`config.mk`:
```
export PLATFORM = asap7
export DESIGN_NAME = mem_arbiter
export DESIGN_NICKNAME = d
export VERILOG_FILES = /design/src/rtl/mem_arb_pkg.sv /design/src/rtl/mem_arbiter.sv
export SDC_FILE = /design/constraint.sdc
export NUM_CORES = 1
export LEC_CHECK = 0
export BUFFER_PORTS_ARGS = -buffer_cell BUFx2_ASAP7_75t_R
export CAP_MARGIN = 20
export CORE_MARGIN = 0.75
export CORE_UTILIZATION = 44
export CORNER = TC
export DETAILED_ROUTE_END_ITERATION = 8
export PLACE_DENSITY = 0.79
export SETUP_SLACK_MARGIN = 5.0
export SLEW_MARGIN = 5
export SYNTH_ARGS = -nofsm -noshare
export SYNTH_HDL_FRONTEND = slang
export SYNTH_SLANG_ARGS = --single-unit
export TNS_END_PERCENT = 20
```
`constraint.sdc`:
```
# times in ps, capacitances in fF
create_clock -name clk -period 290 [get_ports clk]
set_input_delay 29 -clock clk [delete_from_list [all_inputs] [get_ports clk]]
set_output_delay 29 -clock clk [all_outputs]
set_load 1 [all_outputs]
```
`src/rtl/mem_arb_pkg.sv`:
```
// Shared types and constants for the unified-memory arbiter.
// The arbiter FSM walks IDLE -> D_WAIT -> I_WAIT -> DONE.
package mem_arb_pkg;

  typedef enum logic [1:0] {
    IDLE   = 2'd0,
    D_WAIT = 2'd1,
    I_WAIT = 2'd2,
    DONE   = 2'd3
  } arb_state_t;

  localparam int unsigned DEFAULT_MEM_LAT = 2;

  // Instruction register value while nothing has been fetched (pipeline bubble).
  localparam logic [15:0] NOP_INSTR = 16'h0000;

endpackage

```
`src/rtl/mem_arbiter.sv`:
```
// Single-port memory arbiter: serialises a data access and then an instruction
// fetch through a fixed-latency memory, holding ready low while either is in flight.
module mem_arbiter
  import mem_arb_pkg::*;
#(
  parameter int unsigned MEM_LAT = DEFAULT_MEM_LAT,
  parameter int unsigned ADDR_W  = 16,
  parameter int unsigned DATA_W  = 16
) (
  input  logic              clk,
  input  logic              rst,
  input  logic              i_fetch,
  input  logic [ADDR_W-1:0] i_addr,
  input  logic              re,
  input  logic              we,
  input  logic [ADDR_W-1:0] d_addr,
  input  logic [DATA_W-1:0] wrt_data,
  output logic [DATA_W-1:0] instr,
  output logic [DATA_W-1:0] rd_data,
  output logic              ready,
  output logic              mem_en,
  output logic              mem_we,
  output logic [ADDR_W-1:0] mem_addr,
  output logic [DATA_W-1:0] mem_wdata,
  input  logic [DATA_W-1:0] mem_rdata,
  output logic [15:0]       stall_cnt
);

  localparam int unsigned       CNT_W    = $clog2(MEM_LAT + 1);
  localparam logic [CNT_W-1:0] LAT_LOAD = CNT_W'(MEM_LAT);
  localparam logic [CNT_W-1:0] CNT_RET  = CNT_W'(1);

  arb_state_t        state_q, state_d;
  logic [CNT_W-1:0]  cnt_q, cnt_d;
  logic              i_pend_q, i_pend_d;
  logic              is_read_q, is_read_d;
  logic [DATA_W-1:0] instr_q, instr_d;
  logic [DATA_W-1:0] rd_data_q, rd_data_d;
  logic [15:0]       stall_q;

  always_comb begin
    // NOTE: every signal gets a default before the case so no path leaves it
    // unassigned; otherwise synthesis infers a latch.
    state_d   = state_q;
    cnt_d     = cnt_q;
    i_pend_d  = i_pend_q;
    is_read_d = is_read_q;
    instr_d   = instr_q;
    rd_data_d = rd_data_q;
    ready     = 1'b0;
    mem_en    = 1'b0;
    mem_we    = 1'b0;
    mem_addr  = '0;
    mem_wdata = '0;

    unique case (state_q)
      IDLE: begin
        if (re || we) begin
          // re and we together is a store; the load half is dropped.
          mem_en    = 1'b1;
          mem_we    = we;
          mem_addr  = d_addr;
          mem_wdata = we ? wrt_data : '0;
          cnt_d     = LAT_LOAD;
          i_pend_d  = i_fetch;
          is_read_d = ~we;
          state_d   = D_WAIT;
        end else if (i_fetch) begin
          mem_en   = 1'b1;
          mem_addr = i_addr;
          cnt_d    = LAT_LOAD;
          state_d  = I_WAIT;
        end else begin
          ready = 1'b1;
        end
      end

      D_WAIT: begin
        cnt_d = cnt_q - 1'b1;
        if (cnt_q == CNT_RET) begin
          if (is_read_q) rd_data_d = mem_rdata;
          // The return cycle frees the port, so the pending fetch issues immediately.
          if (i_pend_q) begin
            mem_en   = 1'b1;
            mem_addr = i_addr;
            cnt_d    = LAT_LOAD;
            i_pend_d = 1'b0;
            state_d  = I_WAIT;
          end else begin
            state_d = DONE;
          end
        end
      end

      I_WAIT: begin
        cnt_d = cnt_q - 1'b1;
        if (cnt_q == CNT_RET) begin
          instr_d = mem_rdata;
          state_d = DONE;
        end
      end

      DONE: begin
        ready   = 1'b1;
        state_d = IDLE;
      end

      default: state_d = IDLE;
    endcase

    // While reset is held nothing is issued to memory and the pipeline sees ready.
    if (rst) begin
      ready     = 1'b1;
      mem_en    = 1'b0;
      mem_we    = 1'b0;
      mem_addr  = '0;
      mem_wdata = '0;
    end
  end

  // NOTE: sequential state uses non-blocking assignments so every register
  // samples the pre-edge values, independent of statement order.
  always_ff @(posedge clk) begin
    if (rst) begin
      state_q   <= IDLE;
      cnt_q     <= '0;
      i_pend_q  <= 1'b0;
      is_read_q <= 1'b0;
      instr_q   <= DATA_W'(NOP_INSTR);
      rd_data_q <= '0;
      stall_q   <= '0;
    end else begin
      state_q   <= state_d;
      cnt_q     <= cnt_d;
      i_pend_q  <= i_pend_d;
      is_read_q <= is_read_d;
      instr_q   <= instr_d;
      rd_data_q <= rd_data_d;
      if (!ready && (stall_q != 16'hFFFF)) stall_q <= stall_q + 16'd1;
    end
  end

  assign instr     = instr_q;
  assign rd_data   = rd_data_q;
  assign stall_cnt = stall_q;

endmodule

```
==> metrics.yaml, run 1 <==
critical_path:
  crit_arrival_ps: 287
  crit_chain: "BUFx3 -> AND2x4 -> AO32x2 -> AO22x1 -> AND2x2 -> BUFx3"
  worst_path_most_repeated_cell: "BUFx3"
  critPathMaxFanout: 8
  critPathRequiredTime_ps: 261
  r2r.worst_path.cells: 8
  cp-start-kind: "flip-flop"
  critical_path.max_stage_delay_ps: 64
  worstSetupPathType: "reg2out"
  endpoint_kind: "primary output"
  rrSetupSlack_ps: -10
  slowest_stage: "DFFHQNx1"
  reg2reg_to: "stall_cnt[11]"
  timing.rr.start: "state_q[1]"
die:
  core_um2: 90.8
  dieArea_um2: 125
  io_pins: 152
  initial_utilization_pct: 45.3
  num_rows: 35
  die_w_um: 11.2
  die_h_um: 11.2
clock_network:
  clock_latency_ps: 59
  cts_max_path_buffers: 2
  clock-sinks: 54
  cts.root.buffer_cell: "BUFx2"
  path_clk_slew_ps: 48
  cts_made_buffers: 5
  htreeDepth: 2
  cts_tree: "done"
placed_design:
  gp_congestion: 0.530
  place_area_um2: 54.7
  dpl_worst_slack_ps: -3.40
  hpwl_um: 760
  port_buffers: 151
timing:
  rsz0062_at_grt: "true"
  holdWs_ps: 3.63
  fin_crit_sh_pct: 109
  maxSlewViolCount: 0
  fin_setup_tns_ps: -512
  setup_viol: 35
  fin_crit_ps: 316
  max_freq_mhz: 3170
  maxSlewHeadroom_pct: 78.4
  layout_setup_ws_ps: -25.5
  clock_skew_ps: 5.64
  worstMarginPinSlew_ps: 69.1
  hold_violations: 0
min_path:
  hold_start: "we"
  hold_path_depth: 3
  min_to: "is_read_q"
  hold_path_class: "in2reg"
detailed_routing:
  antenna_left: 0
  drtIter0Drc: 88
  first_pass_iters: 2
  wirelength_um: 1020
  drc: 0
  avgRoutedWirePerCell_um: 1.74
  via_per_inst: 6.33
  vias: 3731
finish:
  final_area_um2: 58.6
  antenna_cells: 0
  layout_common_cells: "157 x BUFx2, 56 x INVx1, 53 x DFFHQNx1, 39 x BUFx3, 38 x AND2x2"
  final_common_cell: "BUFx2"
  nNetsFinal: 588
  areaGrowthSynthToFinish_pct: 42.6
  layout-drive-gt1-share_pct: 58.0
job:
  drv_cap: 0
synthesis:
  avgSynthCellArea_um2: 0.123
  synth_cell_types: 31
  synthesis.nets: 403
  synth_area_um2: 41.1
  synth_warnings: 1
  synth-seq-cells: 54
  yosysSeqAreaShare_pct: 38.3
  netlist_instances: 334
global_routing:
  grt_overflow: 0
  grt_max_degree: 63
  grt_pass1_vias: 3744
  grt_pass1_wl_um: 1630
  track_usage_pct: 9.81
pwr:
  power.total_uw: 507
  leakage_nw: 61.2
  irDropWorstVdd_mv: 3.20
  powerDensity_nw_per_um2: 8650
outcome:
  status: "finished with violations"
  violations: "negative setup slack"
sequential cells by signal, summed over array words and instances (netlist names):
signal     flops
state_q        2
instr         16
cnt_q          2
rd_data       16
i_pend_q       1
is_read_q      1
stall_cnt     16
power by group:
group / leakage (nW) / total [mW] / internal [mW] / switching, mW
clock network: 1.77 / 0.157 / 0.0859 / 0.0706
registers: 11.9 / 0.233 / 0.229 / 0.00425
logic: 47.5 / 0.118 / 0.0661 / 0.0516
total: 61.2 / 0.507 / 0.381 / 0.126
cells in the mapped netlist, drive strengths merged:
cell type | n | area share, %
AO221 | 1 | 0.35
AO21 | 23 | 4.9
XOR2 | 1 | 0.39
OR2 | 2 | 0.43
OR3 | 7 | 1.5
AOI211 | 3 | 1.3
OA21 | 5 | 1.2
OAI21 | 3 | 0.85
OA211 | 34 | 9.6
AND4 | 2 | 0.53
AOI21 | 2 | 0.57
NOR3 | 5 | 2.0
NOR2 | 8 | 1.7
AND5 | 1 | 0.28
OR4 | 7 | 1.8
INV | 57 | 6.2
AND2 | 39 | 8.4
NAND2 | 22 | 4.7
XNOR2 | 4 | 1.6
AO22 | 16 | 5.1
DFFHQN | 54 | 38
AO32 | 4 | 1.1
AND3 | 8 | 1.7
OR5 | 5 | 1.4
BUF | 21 | 4.1
logic make-up (layout without fill, tap and decap cells):
logic type | count (synthesis) | in the layout | synth area share (%)
AO/OA/AOI/OAI | 91 | 92 | 25.1
buffers and inverters | 78 | 262 | 10.2
flip-flops | 54 | 54 | 38.3
AND/OR/NAND/NOR | 106 | 106 | 24.4
XOR/XNOR | 5 | 5 | 1.95
what timing repair did:
action | CTS | global route
resized for setup | 21 | 10
hold endpoints to repair | 33 | 0
setup endpoints to repair | 39 | 59
hold buffers | 17 | 0
cloned | 1 | 0
pin swaps | 21 | 8
setup buffers | 5 | 2
worst max path at each step:
| stage | startpoint | endpoint | cells after the start |
|---|---|---|---|
| global route | state_q[0] | mem_addr[14] | 6 |
| global placement | state_q[1] | stall_cnt[11] | 7 |
| floorplan | stall_cnt[2] | stall_cnt[6] | 5 |
| finish | state_q[0] | mem_addr[12] | 6 |
| CTS | cnt_q[0] | mem_addr[12] | 6 |
| detailed placement | state_q[0] | mem_addr[0] | 6 |
layer usage:
layer | wire (µm) | GRT usage, % | up-vias
M7 | 0 | 0 | -
M6 | 0 | 0 | 0
M5 | 83 | 4.36 | 0
M4 | 98 | 3.61 | 107
M3 | 482 | 19.4 | 257
M2 | 358 | 20.6 | 1861
M1 | - | - | 1506
critical path: cells and delay by family (launching register included):
family	cells	cell delay, ps
compound gates	2	78
buf+inv	2	42
flops	1	64
simple gates	2	42
layout make-up:
cell class,instances,area [µm²]
multi-input combinational,203,21.5
inverter,57,2.54
tap,70,2.04
clock buffer,7,1.24
timing repair buffer,198,15.6
fill,460,32.2
sequential,54,15.8
stage by stage:
stage / instances / utilization (%)
after CTS: 587 / 64.0
after global routing: 589 / 64.6
after global placement: 557 / 60.3
after floorplan: 334 / -
final: 589 / 64.6
after detailed placement: 557 / 60.3
Note: power is estimated with default switching activity, not from simulation.
==> run 2, diff against run 1 <==
--- a/config.mk
+++ b/config.mk
@@ -7,7 +7,7 @@
 export LEC_CHECK = 0
 export BUFFER_PORTS_ARGS = -buffer_cell BUFx2_ASAP7_75t_R
 export CAP_MARGIN = 20
-export CORE_MARGIN = 0.75
+export CORE_MARGIN = 1
 export CORE_UTILIZATION = 44
 export CORNER = TC
 export DETAILED_ROUTE_END_ITERATION = 8
==> metrics.yaml, run 2 (synthesized netlist as in run 1, its figures left out) <==
finish:
  layout-drive-gt1-share_pct: 59.0  # was 58.0%
  fin_util_pct: 64.7  # was 64.6%
  fillCellCount: 495  # was 460
  nNetsFinal: 590  # was 588
  multi_input_area_um2: 21.8  # was 21.5 µm²
  layout_common_cells: "159 x BUFx2, 55 x INVx1, 53 x DFFHQNx1, 40 x BUFx3, 38 x AND2x2"  # was 157 x BUFx2, 56 x INVx1, 53 x DFFHQNx1, 39 x BUFx3, 38 x AND2x2
  ff_latch_area_um2: 15.8  # unchanged
  areaGrowthSynthToFinish_pct: 43.0  # was 42.6%
  final_common_cell: "BUFx2"  # unchanged
  antenna_cells: 0  # unchanged
job:
  drv_cap: 0  # unchanged
detailed_routing:
  vias: 3772  # was 3731
  drc: 0  # unchanged
  first_pass_iters: 3  # was 2
  via_per_inst: 6.37  # was 6.33
  avgRoutedWirePerCell_um: 1.84  # was 1.74 µm
  antenna_left: 0  # unchanged
  drtIter0Drc: 83  # was 88
  wirelength_um: 1090  # was 1020 µm
min_path:
  hold_path_class: "in2reg"  # unchanged
  hold_start: "re"  # was we
timing:
  maxSlewHeadroom_pct: 56.5  # was 78.4%
  fin_crit_ps: 329  # was 316 ps
  clock_skew_ps: 6.49  # was 5.64 ps
  max_freq_mhz: 3040  # was 3170 MHz
  setup_viol: 45  # was 35
  fin_setup_tns_ps: -956  # was -512 ps
  rsz0062_at_grt: "true"  # unchanged
  fin_crit_sh_pct: 113  # was 109%
  layout_setup_ws_ps: -38.5  # was -25.5 ps
  hold_violations: 0  # unchanged
  worstMarginPinSlew_ps: 139  # was 69.1 ps
  maxSlewViolCount: 0  # unchanged
global_routing:
  track_usage_pct: 9.47  # was 9.81%
  grt_pass1_wl_um: 1710  # was 1630 µm
  grt_overflow: 0  # unchanged
  grt_pass1_vias: 3697  # was 3744
  grt_max_degree: 63  # unchanged
die:
  die_h_um: 11.7  # was 11.2 µm
  core_um2: 90.8  # unchanged
  dieArea_um2: 136  # was 125 µm²
  io_pins: 152  # unchanged
  num_rows: 35  # unchanged
  die_w_um: 11.7  # was 11.2 µm
  initial_utilization_pct: 45.3  # unchanged
pwr:
  switching_share_pct: 30.2  # was 24.9%
  p_switching_uw: 139  # was 126 µW
  leakage_nw: 60.2  # was 61.2 nW
  p_clk_share_pct: 23.4  # was 30.9%
  powerDensity_nw_per_um2: 7840  # was 8650 nW/µm²
  p_comb_share_pct: 26.0  # was 23.2%
  p_int_uw: 322  # was 381 µW
  irDropWorstVdd_mv: 2.82  # was 3.20 mV
  power_frac_seq_pct: 50.6  # was 45.9%
critical_path:
  worstSetupPathType: "reg2out"  # unchanged
  critPathRequiredTime_ps: 261  # about the same
  endpoint_kind: "primary output"  # unchanged
  cp-start-kind: "flip-flop"  # unchanged
  timing.rr.start: "state_q[0]"  # was state_q[1]
  crit_path_start: "state_q[0]"  # unchanged
  critPathMaxFanout: 8  # unchanged
  crit_arrival_ps: 300  # was 287 ps
clock_network:
  cts_tree: "done"  # unchanged
  clock_latency_ps: 62  # was 59 ps
  path_clk_slew_ps: 56  # was 48 ps
  cts_made_buffers: 5  # unchanged
  htreeDepth: 2  # unchanged
  clock-sinks: 54  # unchanged
  cts_max_path_buffers: 2  # unchanged
  cts.root.buffer_cell: "BUFx2"  # unchanged
placed_design:
  gp_congestion: 0.559  # was 0.530
  hpwl_um: 806  # was 760 µm
  port_buffers: 151  # unchanged
outcome:
  status: "finished with violations"  # unchanged
  violations: "negative setup slack"  # unchanged
-- run 2: stage by stage --
| stage | power (mW) | hold slack (ps) | worst slack, ps | instance area [µm²] | instances |
|---|---|---|---|---|---|
| after floorplan | 0.309 | 38.9 | 1.26 | 41.2 | 334 |
| after global placement | 0.345 | 55.3 | -13.5 | 54.5 | 555 |
| after detailed placement | 0.347 | 55.8 | -21.9 | 54.5 | 555 |
| after CTS | 0.460 | 4.71 | -40.0 | 58.5 | 591 |
| after global routing | 0.473 | 4.54 | -46.9 | 58.8 | 592 |
| final | 0.461 | 5.60 | -38.5 | 58.8 | 592 |
-- run 2: worst paths after layout --
check	to	slack, ps	cells after the start
setup / recovery	mem_addr[10]	-39	6
hold / removal	is_read_q	6	4
setup reg to reg	stall_cnt[3]	-6	9
hold reg to reg	stall_cnt[7]	62	1
-- run 2: repair_timing --
action                                  CTS  global route
hold buffers                             20             0
endpoints found under the setup margin   56            63
cloned                                    1             1
resized for setup                        28             4
hold endpoints to repair                 35             0
pin swaps                                21             4
setup buffers                             7             0
-- run 2: power groups by stage --
stage                     combinational, mW  clock [mW]  sequential [mW]
final                                 0.120       0.108            0.233
after global routing                  0.125       0.114            0.234
after CTS                             0.118       0.108            0.233
after detailed placement              0.102           0            0.244
after global placement                0.101           0            0.244
after floorplan                      0.0648           0            0.244
-- run 2: cell type report --
cell class / instances / area share (%)
repair buffers: 199 / 26.3
inverters: 57 / 4.34
clock buffers: 5 / 0.620
flip-flops and latches: 54 / 26.8
well taps: 70 / 3.47
clock inverters: 3 / 1.26
multi-input cells: 204 / 37.2
-- run 2: worst max-delay path, stage by stage (launching register included) --
cell      delay [ps]
DFFHQNx2          75
BUFx3             26
AND2x4            23
AO32x2            44
AO22x1            31
AND2x2            20
BUFx3             19
-- run 2: per-layer routing --
metal	global-route usage [%]	up-vias	part of all wire (%)	routed length, µm
M7	0	-	0	0
M6	0	0	0	0
M5	4.01	0	7.2	79
M4	3.67	99	11	123
M3	18.2	298	47	510
M2	20.6	1862	35	377
M1	-	1513	-	-
==> run 3, diff against run 2 <==
--- a/config.mk
+++ b/config.mk
@@ -5,7 +5,7 @@
 export SDC_FILE = /design/constraint.sdc
 export NUM_CORES = 1
 export LEC_CHECK = 0
-export BUFFER_PORTS_ARGS = -buffer_cell BUFx2_ASAP7_75t_R
+export BUFFER_PORTS_ARGS = -buffer_cell BUFx4_ASAP7_75t_R
 export CAP_MARGIN = 20
 export CORE_MARGIN = 1
 export CORE_UTILIZATION = 44
==> metrics.yaml, run 3 (synthesized netlist as in run 1, its figures left out) <==
critical_path:
  crit_buf_inv: 2  # unchanged
  slowest_stage: "DFFHQNx1"  # was DFFHQNx2
  endpoint_kind: "primary output"  # unchanged
  r2r.worst_path.cells: 9  # unchanged
  reg2reg_to: "stall_cnt[11]"  # was stall_cnt[3]
  crit_chain: "BUFx3 -> AND2x4 -> AO32x2 -> AO22x1 -> AND2x2 -> BUFx6f"  # was BUFx3 -> AND2x4 -> AO32x2 -> AO22x1 -> AND2x2 -> BUFx3
  worstSetupPathType: "reg2out"  # unchanged
  cp-start-kind: "flip-flop"  # unchanged
  critical_path.max_stage_delay_ps: 64  # was 75 ps
  critPathRequiredTime_ps: 261  # about the same
  crit_arrival_ps: 289  # was 300 ps
  rrSetupSlack_ps: -16  # was -6 ps
  critPathMaxFanout: 8  # unchanged
  timing.rr.start: "state_q[0]"  # unchanged
  crit_family: "compound AO/OA/AOI/OAI gates"  # was flip-flops
timing:
  fin_setup_tns_ps: -652  # was -956 ps
  maxSlewViolCount: 0  # unchanged
  clock_skew_ps: 6.79  # was 6.49 ps
  worstMarginPinSlew_ps: 126  # was 139 ps
  hold_violations: 0  # unchanged
  fin_crit_sh_pct: 110  # was 113%
  fin_crit_ps: 318  # was 329 ps
  max_freq_mhz: 3150  # was 3040 MHz
  holdWs_ps: 4.86  # was 5.60 ps
  layout_setup_ws_ps: -27.8  # was -38.5 ps
  rsz0062_at_grt: "true"  # unchanged
  maxSlewHeadroom_pct: 60.7  # was 56.5%
  setup_viol: 36  # was 45
clock_network:
  cts.root.buffer_cell: "BUFx2"  # unchanged
  path_clk_slew_ps: 52  # was 56 ps
  cts_made_buffers: 5  # unchanged
  clock_latency_ps: 60  # was 62 ps
  cts_tree: "done"  # unchanged
  htreeDepth: 2  # unchanged
  clock-sinks: 54  # unchanged
  cts_max_path_buffers: 2  # unchanged
min_path:
  hold_path_depth: 3  # was 4
  min_to: "is_read_q"  # unchanged
  hold_path_class: "in2reg"  # unchanged
  hold_start: "we"  # was re
placed_design:
  hpwl_um: 797  # was 806 µm
  gp_congestion: 0.565  # was 0.559
  port_buffers: 151  # unchanged
job:
  drv_cap: 0  # unchanged
detailed_routing:
  vias: 3785  # was 3772
  wl_m2_um: 394  # was 377 µm
  antenna_left: 0  # unchanged
  first_pass_iters: 4  # was 3
  avgRoutedWirePerCell_um: 1.80  # was 1.84 µm
  drc: 0  # unchanged
  via_per_inst: 6.45  # was 6.37
  wl_m3_um: 461  # was 510 µm
  drtIter0Drc: 78  # was 83
  wl_m4_um: 123  # unchanged
  wirelength_um: 1060  # was 1090 µm
global_routing:
  grtUsagem2_pct: 21.2  # was 20.6%
  grt_use_m3_pct: 17.0  # was 18.2%
  grt_pass1_vias: 3622  # was 3697
  use_m4_pct: 3.75  # was 3.67%
  grt_max_degree: 63  # unchanged
  busiest_layer: "M2"  # unchanged
  track_usage_pct: 9.31  # was 9.47%
  grt_pass1_wl_um: 1680  # was 1710 µm
  grt_overflow: 0  # unchanged
pwr:
  irDropWorstVdd_mv: 2.76  # was 2.82 mV
  powerDensity_nw_per_um2: 7510  # was 7840 nW/µm²
  leakage_nw: 71.7  # was 60.2 nW
finish:
  areaGrowthSynthToFinish_pct: 52.2  # was 43.0%
  antenna_cells: 0  # unchanged
  layout_common_cells: "135 x BUFx4, 56 x INVx1, 53 x DFFHQNx1, 38 x AND2x2, 34 x OA211x2"  # was 159 x BUFx2, 55 x INVx1, 53 x DFFHQNx1, 40 x BUFx3, 38 x AND2x2
  final_common_cell: "BUFx4"  # was BUFx2
  nNetsFinal: 585  # was 590
  fillCellCount: 473  # was 495
  layout-drive-gt1-share_pct: 57.8  # was 59.0%
die:
  die_w_um: 11.7  # unchanged
  initial_utilization_pct: 45.3  # unchanged
  core_um2: 90.8  # unchanged
  dieArea_um2: 136  # unchanged
  io_pins: 152  # unchanged
  die_h_um: 11.7  # unchanged
  num_rows: 35  # unchanged
outcome:
  violations: "negative setup slack"  # unchanged
  status: "finished with violations"  # unchanged
run 3: changes by cell type in the layout (fill, tap and decap cells not counted), sizes merged:
cell,previous run,this run
AND3,9,8
CKINVDC,2,0
BUF,204,201
INV,58,59
run 3: what timing repair did:
| action | CTS | global route |
|---|---|---|
| gates resized for setup | 38 | 5 |
| setup buffers | 4 | 0 |
| setup endpoints to repair | 47 | 59 |
| pin swaps | 21 | 8 |
| hold buffers | 15 | 3 |
| endpoints found under the hold margin | 30 | 6 |
| cloned | 1 | 0 |
run 3: metal layers:
layer,vias to the layer above,part of all wire [%]
M1,1501,-
M2,1884,37
M3,304,44
M4,96,12
M5,0,7.5
M6,0,0
M7,-,0
run 3: how the worst max path moves through the flow:
| stage | startpoint | depth (start not counted) | endpoint |
|---|---|---|---|
| detailed placement | state_q[0] | 6 | mem_addr[7] |
| finish | state_q[0] | 6 | mem_addr[12] |
| global route | state_q[0] | 6 | mem_addr[12] |
| CTS | state_q[0] | 6 | mem_addr[10] |
| global placement | state_q[0] | 6 | mem_addr[0] |
| floorplan | stall_cnt[2] | 5 | stall_cnt[6] |
run 3: layout make-up:
type / count / area (µm²) / share of cell area, %
well taps: 70 / 2.04 / 3.26
multi-input cells: 203 / 21.5 / 34.4
clock inverters: 2 / 0.204 / 0.326
repair buffers: 195 / 20.0 / 32.0
flip-flops and latches: 54 / 15.8 / 25.2
clock buffers: 6 / 0.481 / 0.769
inverters: 57 / 2.54 / 4.05
run 3: worst min-delay path, cell delays in order:
cell and delay [ps]:
BUFx4 23, AO221x1 27, INVx1 7
run 3: report_power, final:
part / internal [mW] / leakage [nW] / switching [mW]
Sequential: 0.229 / 11.9 / 0.00415
Combinational: 0.0814 / 59.0 / 0.0522
Clock: 0.0288 / 0.733 / 0.0748
Total: 0.339 / 71.7 / 0.131
run 3: metrics by stage:
step	power, mW	setup WS (ps)	cells	utilization, %	cell area, µm²
2_1_floorplan	0.309	1.26	334	-	41.2
3_3_place_gp	0.362	-0.309	556	65.0	59.0
4_1_cts	0.470	-25.8	584	68.4	62.2
3_5_place_dp	0.363	-7.83	556	65.0	59.0
6_report	0.470	-27.8	587	68.9	62.6
5_1_grt	0.484	-38.1	587	68.9	62.6
